==> src/rtl/dac_tlv5618_rx.sv <==
// TLV5618 3-wire write-interface responder.
// Oversamples cs_n/sclk/din in the clk domain, shifts in 16-bit MSB-first frames
// and maintains the DAC A, DAC B, BUFFER registers and the SPD/PWR mode bits.
//
// Ports:
//   clk, rst       system clock, synchronous active-high reset
//   dac_cs_n       chip select (active low, async)
//   dac_sclk       serial clock (async), data taken on falling edge
//   dac_din        serial data (async), MSB first
//   frame_valid    1-cycle pulse, well-formed 16-bit frame received
//   frame_err      1-cycle pulse, frame ended with a bit count other than 16
//   frame_data     last well-formed frame
//   dac_a, dac_b   DAC output registers
//   buffer         double-buffer register
//   spd, pwr       mode bits from the last non-reserved frame
module dac_tlv5618_rx #(
  parameter int unsigned SyncStages = 2
) (
  input  logic        clk,
  input  logic        rst,
  input  logic        dac_cs_n,
  input  logic        dac_sclk,
  input  logic        dac_din,
  output logic        frame_valid,
  output logic        frame_err,
  output logic [15:0] frame_data,
  output logic [11:0] dac_a,
  output logic [11:0] dac_b,
  output logic [11:0] buffer,
  output logic        spd,
  output logic        pwr
);

  logic [SyncStages-1:0] cs_sync_q, sclk_sync_q, din_sync_q;
  logic                  cs_prev_q, sclk_prev_q;
  logic                  cs_s, sclk_s, din_s;
  logic                  cs_fall, cs_rise, sclk_fall, capture;

  logic [15:0] shift_q, shift_d;
  logic [4:0]  cnt_q, cnt_d;

  // Two-stage evaluation pipeline after the synced cs_n rise.
  logic        ev1_q, ev1_ok_q;
  logic [15:0] ev1_data_q;
  logic        ev2_q, ev2_ok_q;
  logic [15:0] ev2_data_q;

  logic        frame_valid_q, frame_err_q, spd_q, pwr_q;
  logic [15:0] frame_data_q;
  logic [11:0] dac_a_q, dac_b_q, buffer_q;

  assign cs_s   = cs_sync_q[SyncStages-1];
  assign sclk_s = sclk_sync_q[SyncStages-1];
  assign din_s  = din_sync_q[SyncStages-1];

  assign cs_fall   = cs_prev_q & ~cs_s;
  assign cs_rise   = ~cs_prev_q & cs_s;
  assign sclk_fall = sclk_prev_q & ~sclk_s;
  // Gate on the previous cs_n level so a bit landing with the cs_n rise is still taken.
  assign capture   = sclk_fall & ~cs_prev_q;

  always_ff @(posedge clk) begin
    if (rst) begin
      cs_sync_q   <= '1;
      sclk_sync_q <= '0;
      din_sync_q  <= '0;
      cs_prev_q   <= 1'b1;
      sclk_prev_q <= 1'b0;
    end else begin
      cs_sync_q   <= {cs_sync_q[SyncStages-2:0], dac_cs_n};
      sclk_sync_q <= {sclk_sync_q[SyncStages-2:0], dac_sclk};
      din_sync_q  <= {din_sync_q[SyncStages-2:0], dac_din};
      cs_prev_q   <= cs_s;
      sclk_prev_q <= sclk_s;
    end
  end

  always_comb begin
    shift_d = shift_q;
    cnt_d   = cnt_q;
    if (cs_fall) begin
      shift_d = '0;
      cnt_d   = '0;
    end else if (capture) begin
      shift_d = {shift_q[14:0], din_s};
      // 17 marks overrun and sticks.
      if (cnt_q != 5'd17) begin
        cnt_d = cnt_q + 5'd1;
      end
    end
  end

  always_ff @(posedge clk) begin
    if (rst) begin
      shift_q    <= '0;
      cnt_q      <= '0;
      ev1_q      <= 1'b0;
      ev1_ok_q   <= 1'b0;
      ev1_data_q <= '0;
      ev2_q      <= 1'b0;
      ev2_ok_q   <= 1'b0;
      ev2_data_q <= '0;
    end else begin
      shift_q    <= shift_d;
      cnt_q      <= cnt_d;
      ev1_q      <= cs_rise;
      ev1_ok_q   <= cs_rise & (cnt_d == 5'd16);
      ev1_data_q <= shift_d;
      ev2_q      <= ev1_q;
      ev2_ok_q   <= ev1_ok_q;
      ev2_data_q <= ev1_data_q;
    end
  end

  always_ff @(posedge clk) begin
    if (rst) begin
      frame_valid_q <= 1'b0;
      frame_err_q   <= 1'b0;
      frame_data_q  <= '0;
      dac_a_q       <= '0;
      dac_b_q       <= '0;
      buffer_q      <= '0;
      spd_q         <= 1'b0;
      pwr_q         <= 1'b0;
    end else begin
      frame_valid_q <= ev2_q & ev2_ok_q;
      frame_err_q   <= ev2_q & ~ev2_ok_q;
      if (ev2_q && ev2_ok_q) begin
        frame_data_q <= ev2_data_q;
        unique case ({ev2_data_q[15], ev2_data_q[12]})
          2'b00: begin
            dac_b_q  <= ev2_data_q[11:0];
            buffer_q <= ev2_data_q[11:0];
          end
          2'b01: buffer_q <= ev2_data_q[11:0];
          2'b10: begin
            dac_a_q <= ev2_data_q[11:0];
            dac_b_q <= buffer_q;
          end
          2'b11: ;
        endcase
        if (!(ev2_data_q[15] && ev2_data_q[12])) begin
          spd_q <= ev2_data_q[14];
          pwr_q <= ev2_data_q[13];
        end
      end
    end
  end

  assign frame_valid = frame_valid_q;
  assign frame_err   = frame_err_q;
  assign frame_data  = frame_data_q;
  assign dac_a       = dac_a_q;
  assign dac_b       = dac_b_q;
  assign buffer      = buffer_q;
  assign spd         = spd_q;
  assign pwr         = pwr_q;

endmodule

==> config.mk <==
export PLATFORM = asap7
export DESIGN_NAME = dac_tlv5618_rx
export DESIGN_NICKNAME = d
export VERILOG_FILES = /design/src/rtl/dac_tlv5618_rx.sv
export SDC_FILE = /design/constraint.sdc
export NUM_CORES = 1
export LEC_CHECK = 0
export ABC_AREA = 1
export BUFFER_PORTS_ARGS = -buffer_cell BUFx4_ASAP7_75t_R
export CAP_MARGIN = 10
export CELL_PAD_IN_SITES_DETAIL_PLACEMENT = 1
export CELL_PAD_IN_SITES_GLOBAL_PLACEMENT = 1
export CORE_UTILIZATION = 40
export CORNER = BC
export DETAILED_ROUTE_END_ITERATION = 7
export GPL_TIMING_DRIVEN = 1
export PLACE_DENSITY = 0.82
export SLEW_MARGIN = 25
export SYNTH_ARGS = -nofsm -noshare
export SYNTH_HDL_FRONTEND = slang
export SYNTH_SLANG_ARGS = --single-unit
==> constraint.sdc <==
# times in ps, capacitances in fF
create_clock -name clk -period 190 [get_ports clk]
set_clock_uncertainty 5 [all_clocks]
set_input_delay 38 -clock clk [delete_from_list [all_inputs] [get_ports clk]]
set_output_delay 38 -clock clk [all_outputs]
set_load 1 [all_outputs]
After elaboration in Yosys (flattened, before gate mapping):

Cells that the tools add are included.

* logic and storage cells: 51
* input bits: 5
* bits in registers: 105
* output and inout bits: 56

* add/subtract/negate cells: 1
* reductions and logical operators: 10
* equal/unequal tests: 4
* bitwise logic cells: 12
* muxes and demuxes: 4

Operators with widths (number)
* 12-bit case mux with 2 select lines: 1
* 5-bit two-way mux: 3
* 2-bit AND reduction: 4
* 1-bit AND: 7
* 5-bit by 1-bit adder with 5-bit output, second input constant: 1
* 5-bit == test, second input constant: 1
* 5-bit != test, second input constant: 1
* 1-bit inverter: 5
* 2-bit OR reduction: 2
* 2-bit by 1-bit == test with 1-bit output, second input constant: 1
* 2-bit == test, second input constant: 1
* 1-bit logical AND: 2
* 2-bit logical NOT: 1
* 2-bit nonzero test: 1

Depth between registers and ports, before layout:

* depth after elaboration: 7
* mapped depth: 7
* depth with buffers taken out: 7

Worst setup path after synthesis:

No wires, ideal clock.

* kind: flip-flop to flip-flop
* start: register cs_prev_q
* end: register ev1_data_q[11]
* stages on the path, launching flop included: 7
* library setup time: 14.9 ps
* path buffers: 1
* period minus slack after synthesis: 165.3 ps
* required time: 170.1 ps
* setup slack: 24.7 ps
* data arrival time: 145.3 ps
* cell sequence: DFFHQNx1 -> NOR2x2 -> NOR2x2 -> INVx3 -> BUFx4f -> AO21x1 -> AOI21x1

* longest elaborated chain between the ends: 2
* elaborated cells on any way between the ends: 4
* classes of those cells: 3 x bitwise; 1 x reduce/logical

Ends and longest elaborated chain
* start, declared: RTL line 35 `logic cs_prev_q, sclk_prev_q;`
* start signal, assigned: RTL line 73 `cs_prev_q <= cs_s;`
* 1-bit AND / 1-bit inverter (equally long branches): RTL line 56, 60
* 2-bit OR reduction (no source line) / 1-bit AND (equally long branches)
* end signal, assigned: RTL line 108 `ev1_data_q <= shift_d;`
* end, declared: RTL line 44 `logic [15:0] ev1_data_q;`

Several ways; a longest one is shown, not always the timed one.
A chain may end at the register's enable or synchronous reset.

Worst setup path in the final report:

* start: register cs_prev_q
* end: register ev1_data_q[4]

The elaborated chain is that of the path after synthesis.

==> flow_summary.json <==
{
  "status": "finished clean",
  "grt_pass1_wl_mm": 1.76,
  "cts_tree": "built",
  "grt_pass1_vias": 3703,
  "p_seq_share_pct": 64.4,
  "path_class": "flip-flop to flip-flop",
  "path_max_fanout": 16,
  "root_buffer": "BUFx4",
  "cp-start-kind": "flip-flop",
  "switching_share_pct": 22.2,
  "hold_viol_final": 0,
  "drv_cap": 0,
  "netlist_instances": 439,
  "worstMarginPinSlew_ps": 71.2,
  "wl_m3_um": 546,
  "busiest_layer": "M2",
  "drive_above_1_share_pct": 32.5,
  "grt_overflow": 0,
  "wirelength_m2_um": 454,
  "ys_top_cells_by_area": "DFFHQNx1 51%, AOI21x1 6.4%, INVx1 5.9%, OA211x2 5.4%, NAND2x1 5.4%",
  "floorplan.die_area_um2": 203,
  "fmax_mhz": 5630,
  "initial_core_util_pct": 40.5,
  "wirelength_mm": 1.09,
  "finalSetupTns_ps": 0,
  "yosysUniqueCellTypes": 24,
  "combPwrFrac_pct": 2.6,
  "setup_viol": 0,
  "ys_ff_latch": 105,
  "die_w_um": 14.3,
  "drc": 0,
  "firstDrtPassIters": 3,
  "required_ps": 224,
  "wl_m4_um": 54,
  "path_clk_slew_ps": 21,
  "synth_fp_nets": 444,
  "end_kind": "flip-flop",
  "rsz0062_at_grt": "false",
  "ys_async_sr_fraction_pct": 0,
  "clkLatencyLatePin_ps": 49,
  "cp.arrival_ps": 211,
  "p_per_area_nw_per_um2": 18600,
  "std_cell_rows": 45,
  "cts_buffer_depth": 2,
  "cts_made_buffers": 9,
  "vias_per_cell": 6.30,
  "internal_power_w": 0.00101,
  "area_delta_synth_final_pct": 15.7,
  "ir_worst_vdd_mv": 4.77,
  "n_antenna_cell": 0,
  "period_share_pct": 93.5,
  "num-nets-final": 506,
  "grtUsagem2_pct": 14.6,
  "core_area_um2": 148,
  "use_m4_pct": 1.68,
  "routedWlPerCell_um": 1.83,
  "ios": 61,
  "relSlewSlack_pct": 77.8,
  "grt_usage_pct": 6.61,
  "switching_power_w": 0.000288,
  "portBuffers": 60,
  "gp_congestion": 0.529,
  "syn_area_per_cell_um2": 0.137,
  "ys_top_cells_by_count": "105 x DFFHQNx1, 81 x INVx1, 37 x NAND2x1",
  "synth_seq_area_share_pct": 50.9,
  "htreeDepth": 3,
  "ys.flop_type": "DFFHQNx1",
  "dp_hpwl_um": 825,
  "synth_area_um2": 60.1,
  "cts_sinks": 105,
  "holdCritPathClass": "input pin to flip-flop",
  "yosysMostFrequentCell": "DFFHQNx1",
  "ys_warn_count": 1,
  "fin_crit_ps": 178,
  "antenna_left": 0,
  "synth_top_cell_by_area": "DFFHQNx1",
  "slew_violations": 0,
  "grtUsagem3_pct": 13.5,
  "whs_ps": 11.8,
  "dr.first_iter.drc_count": 75,
  "postCtsResizedCells": 0,
  "synthDominantCellAreaShare_pct": 50.9,
  "vias": 3747,
  "grt_max_degree": 31,
  "die_height_um": 14.3,
  "clockPowerShare_pct": 32.9,
  "p_leak_nw": 45.2
}
==> registers in the layout (all words and copies together), names as in the netlist, 2 cells and up <==
| name | flops |
|---|---|
| buffer | 12 |
| cnt_q | 5 |
| cs_sync_q | 2 |
| dac_a | 12 |
| dac_b | 12 |
| din_sync_q | 2 |
| ev1_data_q | 16 |
| ev2_data_q | 16 |
| frame_data | 16 |
| sclk_sync_q | 2 |
==> final timing paths <==
kind | start | end | slack (ps) | cells past startpoint
worst max-delay path | cs_prev_q | ev1_data_q[4] | 12 | 5
worst min-delay path | dac_sclk | sclk_sync_q[0] | 12 | 3
worst max register to register | cs_prev_q | ev1_data_q[4] | 12 | 5
worst min register to register | cs_sync_q[0] | cs_sync_q[1] | 24 | 1
==> power by group through the flow <==
stage                     clock network, W  logic (W)  registers [W]
after floorplan                          0  0.0000277       0.000867
after global placement                   0  0.0000326       0.000867
after detailed placement                 0  0.0000330       0.000867
after CTS                         0.000432  0.0000339       0.000833
after global routing              0.000453  0.0000357       0.000833
final                             0.000426  0.0000340       0.000833
==> metal layers <==
metal / up-vias / part of all wire [%]
M6: 0 / 0
M4: 40 / 4.9
M1: 1516 / -
M7: - / 0
M3: 155 / 50
M2: 2036 / 42
M5: 0 / 3.3
==> cells in the final DEF, fill, tap and decap left out, types with 4 or more instances in the layout <==
cell type	instances
NOR2x1	31
AO21x1	28
INVx1	81
OA21x2	28
NOR3x1	5
AO22x1	12
OAI21x1	6
DFFHQNx1	105
NAND2x1	37
OA211x2	28
BUFx3	13
AOI21x1	33
BUFx4	69
BUFx2	4
NOR2x2	4
==> critical path, stage by stage, from the launching register on <==
cell      delay [ps]
DFFHQNx1          58
NAND2x2           22
NOR2x2            16
BUFx3             30
AO21x1            23
AOI21x1            9
==> cell families after synthesis <==
kind of cell / after synthesis / share of synthesized area, %
AOI/OAI and AO/OA: 135 / 24.5
buffers and inverters: 110 / 10.0
DFF: 105 / 50.9
and+or+nand+nor: 89 / 14.6
==> repair_timing <==
item,CTS,global route
setup buffers,0,0
hold buffers,2,1
hold endpoints to repair,2,1
==> metrics by stage <==
step	area (um^2)	setup slack, ps	total power [W]	utilization, %	instances
floorplan	60.1	24.7	0.000895	-	439
CTS	69.5	13.6	0.00130	46.8	594
finish	69.5	12.4	0.00129	46.9	595
global route	69.5	6.64	0.00132	46.9	595
global placement	67.8	17.7	0.000900	45.7	577
detailed placement	67.8	14.5	0.000900	45.7	577
==> final cells by class <==
type	count	area, um^2
multi-input combinational	224	23.4
sequential	105	30.6
clock buffer	13	1.34
clock inverter	2	0.146
timing repair buffer	77	7.63
inverter	84	3.73
tap	90	2.62
fill	916	78.7
(Power assumes the default switching activity.)
